This run uses the IHP SG13G2 PDK with a modified .lib file. The gates' delay, capacitance and power values were changed, so the results differ from those of the original IHP SG13G2. The other PDK files (.lef, .gds, wire RC) are unchanged.

`src/rtl/flopenr_serializer.sv`:
```
// Enabled capture register with a parallel-in/serial-out stream of the captured word.
// Each accepted load produces one gap cycle, WIDTH valid bits, then a one-cycle done pulse.
module flopenr_serializer #(
  parameter int WIDTH     = 32,
  parameter bit MSB_FIRST = 1'b1
) (
  input  logic             clk,
  input  logic             reset,
  input  logic             E,
  input  logic [WIDTH-1:0] D,
  output logic [WIDTH-1:0] Q,
  output logic             ready,
  output logic             sout,
  output logic             sout_valid,
  output logic             done
);

  localparam int              CW   = (WIDTH > 2) ? $clog2(WIDTH) : 1;
  localparam logic [CW-1:0] LAST = CW'(WIDTH - 1);

  typedef enum logic [1:0] {
    S_IDLE  = 2'd0,
    S_SHIFT = 2'd1,
    S_DONE  = 2'd2
  } state_t;

  state_t           r_state;
  logic [CW-1:0]    r_count;
  logic [WIDTH-1:0] r_shreg;
  logic [WIDTH-1:0] r_q;
  logic             r_ready;
  logic             r_sout;
  logic             r_valid;
  logic             r_done;

  logic [WIDTH-1:0] w_shift_next;
  logic             w_head_bit;

  // The bit leaving the register sits at the outgoing end; zeros fill in behind it.
  generate
    for (genvar gi = 0; gi < WIDTH; gi++) begin : g_shift
      if (MSB_FIRST) begin : g_msb
        if (gi == 0) begin : g_fill
          assign w_shift_next[gi] = 1'b0;
        end else begin : g_move
          assign w_shift_next[gi] = r_shreg[gi-1];
        end
      end else begin : g_lsb
        if (gi == WIDTH - 1) begin : g_fill
          assign w_shift_next[gi] = 1'b0;
        end else begin : g_move
          assign w_shift_next[gi] = r_shreg[gi+1];
        end
      end
    end
  endgenerate

  assign w_head_bit = MSB_FIRST ? r_shreg[WIDTH-1] : r_shreg[0];

  always_ff @(posedge clk) begin
    if (reset) begin
      r_state <= S_IDLE;
      r_count <= '0;
      r_shreg <= '0;
      r_q     <= '0;
      r_ready <= 1'b1;
      r_sout  <= 1'b0;
      r_valid <= 1'b0;
      r_done  <= 1'b0;
    end else begin
      case (r_state)
        S_IDLE: begin
          r_sout  <= 1'b0;
          r_valid <= 1'b0;
          r_done  <= 1'b0;
          // Gate on the registered ready so a load is only taken when ready was visible.
          if (r_ready && E) begin
            r_q     <= D;
            r_shreg <= D;
            r_count <= '0;
            r_ready <= 1'b0;
            r_state <= S_SHIFT;
          end else begin
            r_ready <= 1'b1;
          end
        end
        S_SHIFT: begin
          r_sout  <= w_head_bit;
          r_valid <= 1'b1;
          r_done  <= 1'b0;
          r_ready <= 1'b0;
          r_shreg <= w_shift_next;
          r_count <= r_count + CW'(1);
          if (r_count == LAST) begin
            r_state <= S_DONE;
          end
        end
        S_DONE: begin
          r_sout  <= 1'b0;
          r_valid <= 1'b0;
          r_done  <= 1'b1;
          r_ready <= 1'b0;
          r_state <= S_IDLE;
        end
        default: begin
          r_sout  <= 1'b0;
          r_valid <= 1'b0;
          r_done  <= 1'b0;
          r_ready <= 1'b0;
          r_state <= S_IDLE;
        end
      endcase
    end
  end

  assign Q          = r_q;
  assign ready      = r_ready;
  assign sout       = r_sout;
  assign sout_valid = r_valid;
  assign done       = r_done;

endmodule

```
`config.mk`:
```
export PLATFORM = ihp-sg13g2
export DESIGN_NAME = flopenr_serializer
export DESIGN_NICKNAME = d
export VERILOG_FILES = /design/src/rtl/flopenr_serializer.sv
export SDC_FILE = /design/constraint.sdc
export NUM_CORES = 1
export LEC_CHECK = 0
export CORE_MARGIN = 30
export CORE_UTILIZATION = 40
export CTS_CLUSTER_SIZE = 7
export DETAILED_ROUTE_END_ITERATION = 10
export DONT_BUFFER_PORTS = 1
export LIB_FILES = /design/modified/sg13g2_stdcell_typ_1p20V_25C.lib
export SYNTH_ARGS = -nofsm -noshare
export SYNTH_HDL_FRONTEND = slang
export SYNTH_SLANG_ARGS = --single-unit
```
`constraint.sdc`:
```
create_clock -name clk -period 1.58 [get_ports clk]
set_input_delay 0.316 -clock clk [delete_from_list [all_inputs] [get_ports clk]]
set_output_delay 0.316 -clock clk [all_outputs]
set_load 0.03 [all_outputs]
```
`ihp-sg13g2_excerpts/config.mk`:
```
# Some lines of ihp-sg13g2/config.mk
# The design's config.mk overrides what is set with ?=.
export DONT_USE_CELLS += \
sg13g2_lgcp_1 \
sg13g2_sighold \
sg13g2_slgcp_1 \
sg13g2_dfrbp_2
export MIN_ROUTING_LAYER    ?= Metal2
export MAX_ROUTING_LAYER    ?= Metal5
```
`ihp-sg13g2_excerpts/tech.lef`:
```
# Some lines of ihp-sg13g2/lef/sg13g2_tech.lef
LAYER Metal1
  TYPE ROUTING ;
  DIRECTION HORIZONTAL ;
  PITCH 0.42 ;
  WIDTH 0.16 ;
END Metal1
LAYER Metal2
  TYPE ROUTING ;
  DIRECTION VERTICAL ;
  PITCH 0.48 ;
  WIDTH 0.20 ;
END Metal2
LAYER Metal3
  TYPE ROUTING ;
  DIRECTION HORIZONTAL ;
  PITCH 0.42 ;
  WIDTH 0.20 ;
END Metal3
LAYER Metal4
  TYPE ROUTING ;
  DIRECTION VERTICAL ;
  PITCH 0.48 ;
  WIDTH 0.20 ;
END Metal4
LAYER Metal5
  TYPE ROUTING ;
  DIRECTION HORIZONTAL ;
  PITCH 0.42 ;
  WIDTH 0.20 ;
END Metal5
# Some lines of ihp-sg13g2/lef/sg13g2_stdcell.lef
SITE CoreSite
  CLASS CORE ;
  SIZE 0.48 BY 3.78 ;
END CoreSite
```
`ihp-sg13g2_excerpts/setRC.tcl`:
```
# Some lines of ihp-sg13g2/setRC.tcl
# kohm/um and pF/um, for estimates until the routed wires are extracted.
set_layer_rc -layer Metal2 -resistance 2.53519E-03 -capacitance 1.69121E-04
set_layer_rc -layer Metal3 -resistance 1.54329E-03 -capacitance 1.82832E-04
set_layer_rc -layer Metal4 -resistance 6.31424E-04 -capacitance 1.66454E-04
set_layer_rc -layer Metal5 -resistance 6.84051E-04 -capacitance 8.57431E-05
set_wire_rc -signal -resistance 2.07259E-03 -capacitance 1.73072E-04
set_wire_rc -clock -resistance 2.48603E-03 -capacitance 1.44812E-04
```
`ihp-sg13g2_excerpts/modified/cells.lib`:
```
/* Modified .lib (not the original IHP SG13G2 values) */
/* An excerpt, not the whole library; the values are the modified ones that the flow read. Cells:
   for some kinds of gate, the type with the most instances after synthesis of run 1. Some cells of
   the worst setup path after layout of run 1 are included. Some of that path's arcs have their
   delay table, with only the index points near the path's slews and loads. The other tables are
   samples, cut to their first index points. Other cells, attributes and tables are omitted. */
/* /design/modified/sg13g2_stdcell_typ_1p20V_25C.lib (modified) */
library (sg13g2_stdcell_typ_1p20V_25C) {
  delay_model : table_lookup;
  capacitive_load_unit (1,pf);
  leakage_power_unit : "1pW";
  time_unit : "1ns";
  voltage_unit : "1V";
  input_threshold_pct_fall : 50;
  input_threshold_pct_rise : 50;
  nom_voltage : 1.2;
  output_threshold_pct_fall : 50;
  output_threshold_pct_rise : 50;
  slew_lower_threshold_pct_fall : 20;
  slew_lower_threshold_pct_rise : 20;
  slew_upper_threshold_pct_fall : 80;
  slew_upper_threshold_pct_rise : 80;
  power_lut_template (POWER_7x7ds1) {
    variable_1 : input_transition_time;
    variable_2 : total_output_net_capacitance;
  }
  lu_table_template (TIMING_DELAY_7x7ds1) {
    variable_1 : input_net_transition;
    variable_2 : total_output_net_capacitance;
  }
  power_lut_template (passive_POWER_7x1ds1) {
    variable_1 : input_transition_time;
  }
  cell (sg13g2_a21oi_1) {
    area : 9.072;
    cell_leakage_power : 111.043;
    pin (Y) {
      direction : "output";
      function : "!((A1*A2)+B1)";
      timing () {
        related_pin : "A1";
        timing_sense : negative_unate;
        timing_type : combinational;
        cell_rise (TIMING_DELAY_7x7ds1) {
          index_1 ("0.0186, 0.0966");
          index_2 ("0.001, 0.0234");
          values ( \
            "0.0300225, 0.11437", \
            "0.0464946, 0.135144" \
          );
        }
      }
    }
    pin (A1) {
      direction : "input";
      capacitance : 0.00382768;
    }
    pin (A2) {
      direction : "input";
      capacitance : 0.00387285;
    }
    pin (B1) {
      direction : "input";
      capacitance : 0.00365543;
    }
  }
  cell (sg13g2_and2_1) {
    area : 9.072;
    cell_leakage_power : 116.969;
    pin (X) {
      direction : "output";
      function : "(A*B)";
      timing () {
        related_pin : "A";
        timing_sense : positive_unate;
        timing_type : combinational;
        cell_rise (TIMING_DELAY_7x7ds1) {
          index_1 ("0.0186, 0.0966, 0.174");
          index_2 ("0.001, 0.0234, 0.039");
          values ( \
            "0.0384525, 0.0783476, 0.103695", \
            "0.0571226, 0.0975821, 0.122886", \
            "0.0693744, 0.110313, 0.135748" \
          );
        }
      }
    }
    pin (A) {
      direction : "input";
      capacitance : 0.00287309;
    }
    pin (B) {
      direction : "input";
      capacitance : 0.00286582;
    }
  }
  cell (sg13g2_buf_1) {
    area : 7.2576;
    pin (X) {
      direction : "output";
      function : "A";
      timing () {
        related_pin : "A";
        timing_sense : positive_unate;
        timing_type : combinational;
        cell_rise (TIMING_DELAY_7x7ds1) {
          index_1 ("0.0186, 0.0966, 0.174");
          index_2 ("0.039, 0.0648, 0.108");
          values ( \
            "0.0985124, 0.143108, 0.217601", \
            "0.119582, 0.164108, 0.238715", \
            "0.132893, 0.177493, 0.252" \
          );
        }
      }
    }
    pin (A) {
      direction : "input";
      capacitance : 0.002535;
    }
  }
  cell (sg13g2_buf_8) {
    area : 23.5872;
    cell_leakage_power : 464.102;
    pin (X) {
      direction : "output";
      function : "A";
    }
    pin (A) {
      direction : "input";
      capacitance : 0.00959367;
    }
  }
  cell (sg13g2_dfrbpq_1) {
    area : 48.9888;
    cell_leakage_power : 290.994;
    pin (Q) {
      direction : "output";
      function : "IQ";
      timing () {
        related_pin : "CLK";
        timing_sense : non_unate;
        timing_type : rising_edge;
        cell_rise (TIMING_DELAY_7x7ds1) {
          index_1 ("0.0186, 0.0966, 0.174");
          index_2 ("0.0234, 0.039, 0.0648, 0.108");
          values ( \
            "0.157305, 0.188059, 0.239087, 0.323962", \
            "0.184388, 0.215225, 0.265999, 0.35093", \
            "0.202527, 0.233356, 0.284122, 0.369027" \
          );
        }
      }
    }
    pin (CLK) {
      direction : "input";
      capacitance : 0.00296356;
      internal_power () {
        rise_power (passive_POWER_7x1ds1) {
          index_1 ("0.0186, 0.0966, 0.174");
          values ( \
            "0.0106049, 0.0102341, 0.0102594" \
          );
        }
      }
    }
    pin (D) {
      direction : "input";
      capacitance : 0.00151899;
    }
    pin (RESET_B) {
      direction : "input";
      capacitance : 0.00544273;
    }
    ff (IQ,IQN) {
      clear : "RESET_B'";
      clocked_on : "CLK";
      next_state : "D";
    }
  }
  cell (sg13g2_inv_1) {
    area : 5.4432;
    cell_leakage_power : 38.432;
    pin (Y) {
      direction : "output";
      function : "!(A)";
      timing () {
        related_pin : "A";
        timing_sense : negative_unate;
        timing_type : combinational;
        cell_rise (TIMING_DELAY_7x7ds1) {
          index_1 ("0.0186, 0.0966, 0.174");
          index_2 ("0.001, 0.0234");
          values ( \
            "0.0108993, 0.0449954", \
            "0.0211117, 0.0675109", \
            "0.0262134, 0.0853459" \
          );
        }
      }
    }
    pin (A) {
      direction : "input";
      capacitance : 0.00309685;
    }
  }
  cell (sg13g2_mux2_1) {
    area : 18.144;
    cell_leakage_power : 123.169;
    pin (X) {
      direction : "output";
      function : "(!S*A0)+(S*A1)";
      timing () {
        related_pin : "A0";
        timing_sense : positive_unate;
        timing_type : combinational;
        cell_rise (TIMING_DELAY_7x7ds1) {
          index_1 ("0.0186, 0.0966, 0.174");
          index_2 ("0.001, 0.0234");
          values ( \
            "0.049768, 0.0942547", \
            "0.0721395, 0.116836", \
            "0.0873632, 0.132622" \
          );
        }
      }
      internal_power () {
        related_pin : "S";
        rise_power (POWER_7x7ds1) {
          index_1 ("0.0186, 0.0966");
          index_2 ("0.001, 0.0234, 0.039");
          values ( \
            "0.00553683, 0.005769, 0.00578577", \
            "0.00548111, 0.00570151, 0.00573713" \
          );
        }
      }
    }
    pin (A0) {
      direction : "input";
      capacitance : 0.00311422;
    }
    pin (A1) {
      direction : "input";
      capacitance : 0.00323076;
    }
    pin (S) {
      direction : "input";
      capacitance : 0.00565635;
    }
  }
  cell (sg13g2_nand2_1) {
    area : 7.2576;
    cell_leakage_power : 73.121;
    pin (Y) {
      direction : "output";
      function : "!(A*B)";
      internal_power () {
        related_pin : "B";
        rise_power (POWER_7x7ds1) {
          index_1 ("0.0186, 0.0966, 0.174");
          index_2 ("0.001, 0.0234, 0.039");
          values ( \
            "0.00147698, 0.00158869, 0.00157", \
            "0.00136147, 0.00148561, 0.00148955", \
            "0.00144956, 0.00143892, 0.00146702" \
          );
        }
      }
    }
    pin (A) {
      direction : "input";
      capacitance : 0.00352083;
    }
    pin (B) {
      direction : "input";
      capacitance : 0.00363331;
    }
  }
  cell (sg13g2_nand2_2) {
    area : 10.8864;
    pin (Y) {
      direction : "output";
      function : "!(A*B)";
      timing () {
        related_pin : "A";
        timing_sense : negative_unate;
        timing_type : combinational;
        cell_fall (TIMING_DELAY_7x7ds1) {
          index_1 ("0.0966, 0.174");
          index_2 ("0.001, 0.0468, 0.078");
          values ( \
            "0.0360115, 0.125715, 0.175521", \
            "0.04474, 0.152324, 0.205186" \
          );
        }
      }
    }
    pin (A) {
      direction : "input";
      capacitance : 0.00682178;
    }
    pin (B) {
      direction : "input";
      capacitance : 0.00697002;
    }
  }
  cell (sg13g2_nor2_1) {
    area : 7.2576;
    cell_leakage_power : 37.3156;
    pin (Y) {
      direction : "output";
      function : "!(A+B)";
    }
    pin (A) {
      direction : "input";
      capacitance : 0.00285824;
    }
    pin (B) {
      direction : "input";
      capacitance : 0.00274392;
    }
  }
  cell (sg13g2_nor2b_2) {
    area : 12.7008;
    pin (Y) {
      direction : "output";
      function : "!(A+!B_N)";
      timing () {
        related_pin : "A";
        timing_sense : negative_unate;
        timing_type : combinational;
        cell_rise (TIMING_DELAY_7x7ds1) {
          index_1 ("0.0186, 0.0966");
          index_2 ("0.001, 0.0468, 0.078");
          values ( \
            "0.0175115, 0.0951433, 0.146542", \
            "0.029244, 0.115279, 0.166757" \
          );
        }
      }
    }
    pin (A) {
      direction : "input";
      capacitance : 0.00533135;
    }
    pin (B_N) {
      direction : "input";
      capacitance : 0.00251964;
    }
  }
  cell (sg13g2_o21ai_1) {
    area : 9.072;
    cell_leakage_power : 62.0536;
    pin (Y) {
      direction : "output";
      function : "!((A1+A2)*B1)";
      timing () {
        related_pin : "A1";
        timing_sense : negative_unate;
        timing_type : combinational;
        cell_rise (TIMING_DELAY_7x7ds1) {
          index_1 ("0.0186, 0.0966");
          index_2 ("0.001, 0.0234");
          values ( \
            "0.0461206, 0.154303", \
            "0.0657903, 0.176662" \
          );
        }
      }
    }
    pin (A1) {
      direction : "input";
      capacitance : 0.00340527;
    }
    pin (A2) {
      direction : "input";
      capacitance : 0.00337401;
    }
    pin (B1) {
      direction : "input";
      capacitance : 0.00324173;
    }
  }
  cell (sg13g2_or2_1) {
    area : 9.072;
    cell_leakage_power : 63.1923;
    pin (X) {
      direction : "output";
      function : "(A+B)";
      timing () {
        related_pin : "A";
        timing_sense : positive_unate;
        timing_type : combinational;
        cell_rise (TIMING_DELAY_7x7ds1) {
          index_1 ("0.0186, 0.0966, 0.174");
          index_2 ("0.001, 0.0234");
          values ( \
            "0.0546757, 0.118671", \
            "0.0907245, 0.155227", \
            "0.113972, 0.179318" \
          );
        }
      }
    }
    pin (A) {
      direction : "input";
      capacitance : 0.00209844;
    }
    pin (B) {
      direction : "input";
      capacitance : 0.00195255;
    }
  }
  cell (sg13g2_tiehi) {
    area : 7.2576;
    cell_leakage_power : 29.6137;
    pin (L_HI) {
      direction : "output";
      function : "1";
    }
  }
}
```
Results with the modified .lib:
# --- The excerpt's cells in the synthesized netlist of run 1 ---
synth_cell_usage:
  columns: ["cell_type", "count", "total_area_um2"]
  rows:
  - ["dfrbpq_1", 75, 3674.2]
  - ["nand2_1", 67, 486.3]
  - ["nor2_1", 66, 479.0]
  - ["a21oi_1", 38, 344.7]
  - ["o21ai_1", 33, 299.4]
  - ["mux2_1", 30, 544.3]
  - ["buf_8", 8, 188.7]
  - ["buf_1", 7, 50.8]
  - ["inv_1", 3, 16.3]
  - ["nor2b_2", 2, 25.4]
  - ["and2_1", 2, 18.1]
  - ["nand2_2", 1, 10.9]
  - ["or2_1", 1, 9.1]
  - ["tiehi", 1, 7.3]
  - ["types not in the excerpt (11)", 31, 357.3]
  - ["all cells", 365, 6511.8]

# --- Cell delays on the worst setup path of the routed design of run 1 ---
# Loads are pin plus wire capacitance. Wire resistance can move a delay away from a plain table lookup.
layout_path_start:
  kind: "register to register"
  launch_clk_at_ns: 0.2034
layout_arcs:
  columns: ["cell_type", "pins", "edges", "input_wire_delay_ns", "input_slew_ns", "fanout", "output_load_pF", "cell_delay_ns"]
  rows:
  - ["dfrbpq_1", "CLK->Q", "rise->rise", 0.0000, 0.0197, 3, 0.0521, 0.2138]
  - ["nand2_2", "A->Y", "rise->fall", 0.0006, 0.1530, 3, 0.0137, 0.0707]
  - ["nor2b_2", "A->Y", "fall->rise", 0.0001, 0.0529, 8, 0.0457, 0.1015]
  - ["buf_1", "A->X", "rise->rise", 0.0010, 0.1159, 8, 0.0448, 0.1326]
  - ["buf_1", "A->X", "rise->rise", 0.0008, 0.1163, 8, 0.0472, 0.1365]
  - ["nand2_1", "B->Y", "rise->fall", 0.0008, 0.1222, 1, 0.0086, 0.0754]
  - ["a21oi_1", "A1->Y", "fall->rise", 0.0001, 0.0508, 1, 0.0026, 0.0428]
layout_path_end:
  arrival_time_ns: 0.9801
  required_time_ns: 1.7005
  slack_ns: 0.7204

Results with the modified .lib:
==> impl_metrics.tcl, run 1 <==
set metrics [dict create \
    synth-seq-area-share 0.564 \
    drv_fanout 1 \
    worst_pin_slew_ns 0.186 \
    final_nets 490 \
    dieWidth_um 188 \
    grt_pass1_vias 2742 \
    combPwrFrac 0.077 \
    avgSynthCellArea_um2 17.8 \
    metal3_length_mm 5.62 \
    grt_max_degree 43 \
    cts_sinks 75 \
    synth_mux_area_frac 0.0867 \
    cts_setup_buffers 0 \
    fmax_mhz 1160 \
    firstDrtPassIters 4 \
    cts_hold_buf 0 \
    p_clk_frac 0.253 \
    whs_ns 0.151 \
    drt_wl_total_mm 12.1 \
    outcome "finished with violations" \
    rrSetupSlack_ns 0.72 \
    num_rows 33 \
    die_y_um 188 \
    critical_path.startpoint_type "flop" \
    fin_worst_skew_ns 0.00286 \
    synth_compound_area_frac 0.108 \
    dr_wl_metal4_um 70 \
    path_clk_slew_ns 0.02 \
    grt_pass1_wl_mm 19.1 \
    fin_crit_sh 0.544 \
    drv_cap 0 \
    vias 2544 \
    drt_drc_violations_left 0 \
    worstSkewPairLatency_ns 0.20 \
    seqPwrFrac 0.670 \
    cts_resized 0 \
    rsz0062_at_grt "no" \
    arrival_ns 0.98 \
    leakage_uw 0.298 \
    antenna_found_initial 0 \
    detail_route.vias_per_cell 5.55 \
    synth.area.top_cells "dfrbpq_1 56%, mux2_1 8.4%, nand2_1 7.5%" \
    io_pins 71 \
    slew_violations 0 \
    cts.path.max_buffers 2 \
    yosysTopAreaCell "dfrbpq_1" \
    start_util 0.410 \
    yosys.area_share.simple 0.179 \
    maxUsedRoutingLayer "Metal4" \
    sw_frac_of_total 0.210 \
    routedLengthmetal2_mm 6.36 \
    cts_buffers 17 \
    hpwl_mm 9.47 \
    yosys_warnings 1 \
    overflow 0 \
    cp-end-kind "flop" \
    synth.top_cell.area_share 0.564 \
    p_sw_uw 869 \
    synth.distinct_cells 25 \
    drt-initial-drc-count 86 \
    hold_violations 0 \
    wl_per_cell_um 26.3 \
    p_int_uw 3280 \
    hold_path.class "input port to flop" \
    critPathKind "flop to flop" \
    failed_checks "fanout limit" \
    drive_above_1_share 0.0546 \
    ys_seq_elements 75 \
    syn-cell-area_um2 6510 \
    cts_tree "done" \
    place_congestion 0.514 \
    required_ns 1.70 \
    synth_comb_area_leader "simple AND/OR/NAND/NOR gates" \
    cts-htree-levels 4 \
    fin_setup_tns_ns 0 \
    n_fill_cell 954 \
    ir_drop_mv 4.10 \
    diodes 0 \
    coreArea_um2 15900 \
    p_per_area_nw_per_um2 571 \
    synth-xor-area-share 0 \
    tap_cells 0 \
    io_buffers 0 \
    cts_root_buf "buf_4" \
    syn-instance-count 365 \
    die_area_um2 35200 \
    period_minus_slack_ns 0.860 \
    syn_to_final_growth_pct 11.5 \
    crit_fanout 8 \
    max_slew_margin 0.926 \
    track_usage 0.0484 \
    setup-violations-final 0 \
    antenna_left 0 \
]
## critical path: stages, from the launching register on
cell	delay (ns)
dfrbpq_1	0.21
nand2_2	0.07
nor2b_2	0.10
buf_1	0.13
buf_1	0.14
nand2_1	0.08
a21oi_1	0.04
## layout make-up
| cell class | instances | area, um2 | share of cell area |
|---|---|---|---|
| flip-flops and latches | 75 | 3670 | 0.506 |
| multi-input cells | 259 | 2430 | 0.335 |
| tie cells | 75 | 544 | 0.0750 |
| clock buffers | 17 | 392 | 0.0540 |
| repair buffers | 24 | 174 | 0.0240 |
| clock inverters | 5 | 27.2 | 0.00375 |
| inverters | 3 | 16.3 | 0.00225 |
## per-stage QoR
step           setup WS, ns  total power, uW  instance area [um2]  std cells  utilization
2_1_floorplan         0.895             3070                 7050        439            -
3_3_place_gp          0.658             3100                 6840        436        0.431
3_5_place_dp          0.655             3110                 6840        436        0.431
4_1_cts               0.722             4180                 7260        458        0.458
5_1_grt               0.643             4320                 7260        458        0.458
6_report              0.720             4150                 7260        458        0.458
## layer usage
layer	track usage	vias to the layer above
Metal2	0.114	1144
Metal5	0	-
Metal3	0.0824	21
Metal4	0	0
Metal1	-	1379
## power by group through the flow
stage	clock network [uW]	logic [uW]	registers [uW]
final	1050	318	2780
after CTS	1080	318	2780
after detailed placement	0	317	2800
after global routing	1160	365	2790
after floorplan	0	297	2770
after global placement	0	309	2790
## layout by cell type, fill, tap and decap left out, types with 2 or more instances in the layout
cell,count
o21ai_1,33
nand2b_2,2
nor2b_1,3
buf_1,24
inv_1,8
a21oi_1,38
nand2_1,67
nand4_1,3
nor2_1,66
mux2_1,30
and2_1,2
nor3_1,4
buf_8,16
nor2b_2,2
a22oi_1,3
tiehi,75
dfrbpq_1,75
## synth_stat cells, drive strengths merged
cell type,instances
inv,3
a22oi,3
nor3,4
mux2,31
or2,1
tiehi,1
o21ai,33
nand4,3
nand2,68
dfrbpq,75
buf,27
nand2b,2
a21oi,39
a21o,1
nor2b,5
nor2,67
and2,2
## kinds of logic after synthesis
family,after synthesis
flip-flops,75
buffers and inverters,30
multiplexers,31
AND/OR/NAND/NOR,152
other,1
AO/OA/AOI/OAI,76
## state kept, by name (all words and copies together) (netlist names)
name        count
r_count         5
sout            1
r_state         2
sout_valid      1
r_shreg        32
done            1
ready           1
Q              32
## worst paths after layout
kind                     from  endpoint  cells after the start
setup / recovery        ready     Q[10]                      6
hold / removal          reset      Q[1]                      1
setup reg to reg        ready     Q[10]                      6
hold reg to reg   r_shreg[31]      sout                      1
Power figures use the tool's default switching activity.
==> inputs of run 2 (changes only) <==
==> constraint.sdc (replaced) <==
create_clock -name clk -period 0.9 [get_ports clk]
set_input_delay 0.18 -clock clk [delete_from_list [all_inputs] [get_ports clk]]
set_output_delay 0.18 -clock clk [all_outputs]
set_load 0.03 [all_outputs]
Results with the modified .lib:
==> run 2 against run 1 <==
  * The run still ends with fanout limit unresolved
  * Setup slack got worse by 0.54 ns
  * Combinational power is 87% higher
  * Clock power grew 76%
  * Final cell count increased by 1.5%
  * Critical path type unchanged
  * Largest power group unchanged
==> impl_metrics.tcl, run 2 (synthesis results as in run 1) <==
set metrics [dict create \
    outcome "finished with violations" \
    failed_checks "fanout limit" \
    antenna_left 0 \
    drv_fanout 1 \
    finalNonFillerCells 465 \
    drt-initial-drc-count 87 \
    cts_buffers 17 \
    fin_crit_sh 0.797 \
    drt_wl_total_mm 12.5 \
    p_int_uw 5770 \
    io_buffers 0 \
    r2r-end "r_count[4]" \
    fin_worst_skew_ns 0.0106 \
    ir_drop_mv 12.7 \
    die_y_um 188 \
    cp-end-kind "flop" \
    critical_path.startpoint_type "flop" \
    holdPathEnd "Q[1]" \
    critPathKind "flop to flop" \
    hold_depth 1 \
    vias 2555 \
    leakage_uw 0.296 \
    path_clk_slew_ns 0.02 \
    fmax_mhz 1390 \
    metal3_length_mm 5.68 \
    start_util 0.410 \
    combPwrFrac 0.081 \
    dr_wl_metal4_um 58 \
    max_slew_margin 0.947 \
    hpwl_mm 9.59 \
    place_ws_ns 0.181 \
    arrival_ns 0.83 \
    drive_above_1_share 0.0774 \
    dieWidth_um 188 \
    coreArea_um2 15900 \
    max_stage_delay_ns 0.17 \
    final_cell_mix "75 x dfrbpq_1, 75 x tiehi, 67 x nand2_1, 66 x nor2_1, 38 x a21oi_1" \
    firstDrtPassIters 4 \
    rr_worst_depth 5 \
    cts_sinks 75 \
    overflow 0 \
    p_sw_uw 1540 \
    wl_per_cell_um 26.8 \
    routedLengthmetal2_mm 6.72 \
    io_pins 71 \
    hold_violations 0 \
    num_rows 33 \
    crit_fanout 8 \
    worstSkewPairLatency_ns 0.21 \
    cts_root_buf "buf_4" \
    drv_cap 0 \
    cts_setup_buffers 0 \
    setup-violations-final 0 \
    finalWorstSetupSlack_ns 0.183 \
    slew_violations 0 \
    cts.path.max_buffers 2 \
    worst_pin_slew_ns 0.132 \
    hold_path.class "input port to flop" \
    antenna_found_initial 0 \
    path_cells "nand2b_2 -> buf_2 -> nor2_1 -> a22oi_1 -> a21oi_1" \
    required_ns 1.02 \
    seqPwrFrac 0.666 \
    grt_pass1_wl_mm 19.2 \
    track_usage 0.0489 \
    cts-htree-levels 4 \
    sw_frac_of_total 0.211 \
    period_minus_slack_ns 0.717 \
    grt_max_degree 43 \
    rsz0062_at_grt "no" \
    tap_cells 0 \
    syn_to_final_growth_pct 13.1 \
    drt_drc_violations_left 0 \
    diodes 0 \
    rrSetupSlack_ns 0.18 \
    worstHoldStart "reset" \
    p_clk_frac 0.252 \
    dpl.cell_count 441 \
    fin_setup_tns_ns 0 \
    maxUsedRoutingLayer "Metal4" \
    cts_tree "done" \
    grt_pass1_vias 2749 \
    rr_startpoint "r_state[1]" \
    die_area_um2 35200 \
    p_per_area_nw_per_um2 992 \
    final_nets 497 \
    detail_route.vias_per_cell 5.49 \
    slowest_stage "nand2b_2" \
    place_congestion 0.516 \
]
run 2: cell count changes in the layout (fill, tap and decap cells not counted), sizes merged:
cell	change
dlygate4sd3	+2
buf	+5
run 2: power by group through the flow:
stage | clock (uW) | combinational, uW | sequential (uW)
3_5_place_dp | 0 | 583 | 4900
4_1_cts | 1900 | 586 | 4880
3_3_place_gp | 0 | 566 | 4900
6_report | 1850 | 594 | 4870
2_1_floorplan | 0 | 522 | 4860
5_1_grt | 2040 | 684 | 4900
run 2: per-layer routing:
| metal | vias up | global-route usage |
|---|---|---|
| Metal5 | - | 0 |
| Metal1 | 1390 | - |
| Metal4 | 0 | 0 |
| Metal2 | 1152 | 0.119 |
| Metal3 | 13 | 0.0805 |
run 2: what timing repair did:
action                    4_1_cts  5_1_grt
resized for setup               0        0
hold endpoints to repair        0        6
hold buffers                    0        2
run 2: worst max-delay path by stage:
stage,end,slack (ns),depth (start not counted),startpoint
2_1_floorplan,r_shreg[10],0.31,6,ready
3_3_place_gp,r_count[4],0.20,5,r_state[1]
5_1_grt,r_count[4],0.08,5,r_state[1]
4_1_cts,r_count[4],0.17,5,r_state[1]
6_report,r_count[4],0.18,5,r_state[1]
3_5_place_dp,r_count[4],0.18,5,r_state[1]
run 2: area by class of cell:
type / instances / area, um2
timing repair buffer: 31 / 279
fill: 942 / 8500
clock inverter: 5 / 27.2
sequential: 75 / 3670
inverter: 3 / 16.3
tie: 75 / 544
multi-input combinational: 259 / 2430
clock buffer: 17 / 392
run 2: worst max-delay path, delay by kind of cell (launching register included):
kind,cells,cell delay (ns)
AND/OR/NAND/NOR,2,0.27
buffers and inverters,1,0.11
AO/OA/AOI/OAI,2,0.10
flip-flops,1,0.15
run 2: metrics by stage:
stage               cell area (um2)  utilization  hold slack (ns)  total power, uW
floorplan                      7050            -            0.171             5380
global placement               6910        0.436            0.178             5460
detailed placement             6910        0.436            0.179             5490
CTS                            7330        0.462           0.0185             7370
global route                   7370        0.464          0.00289             7620
finish                         7370        0.464           0.0157             7310
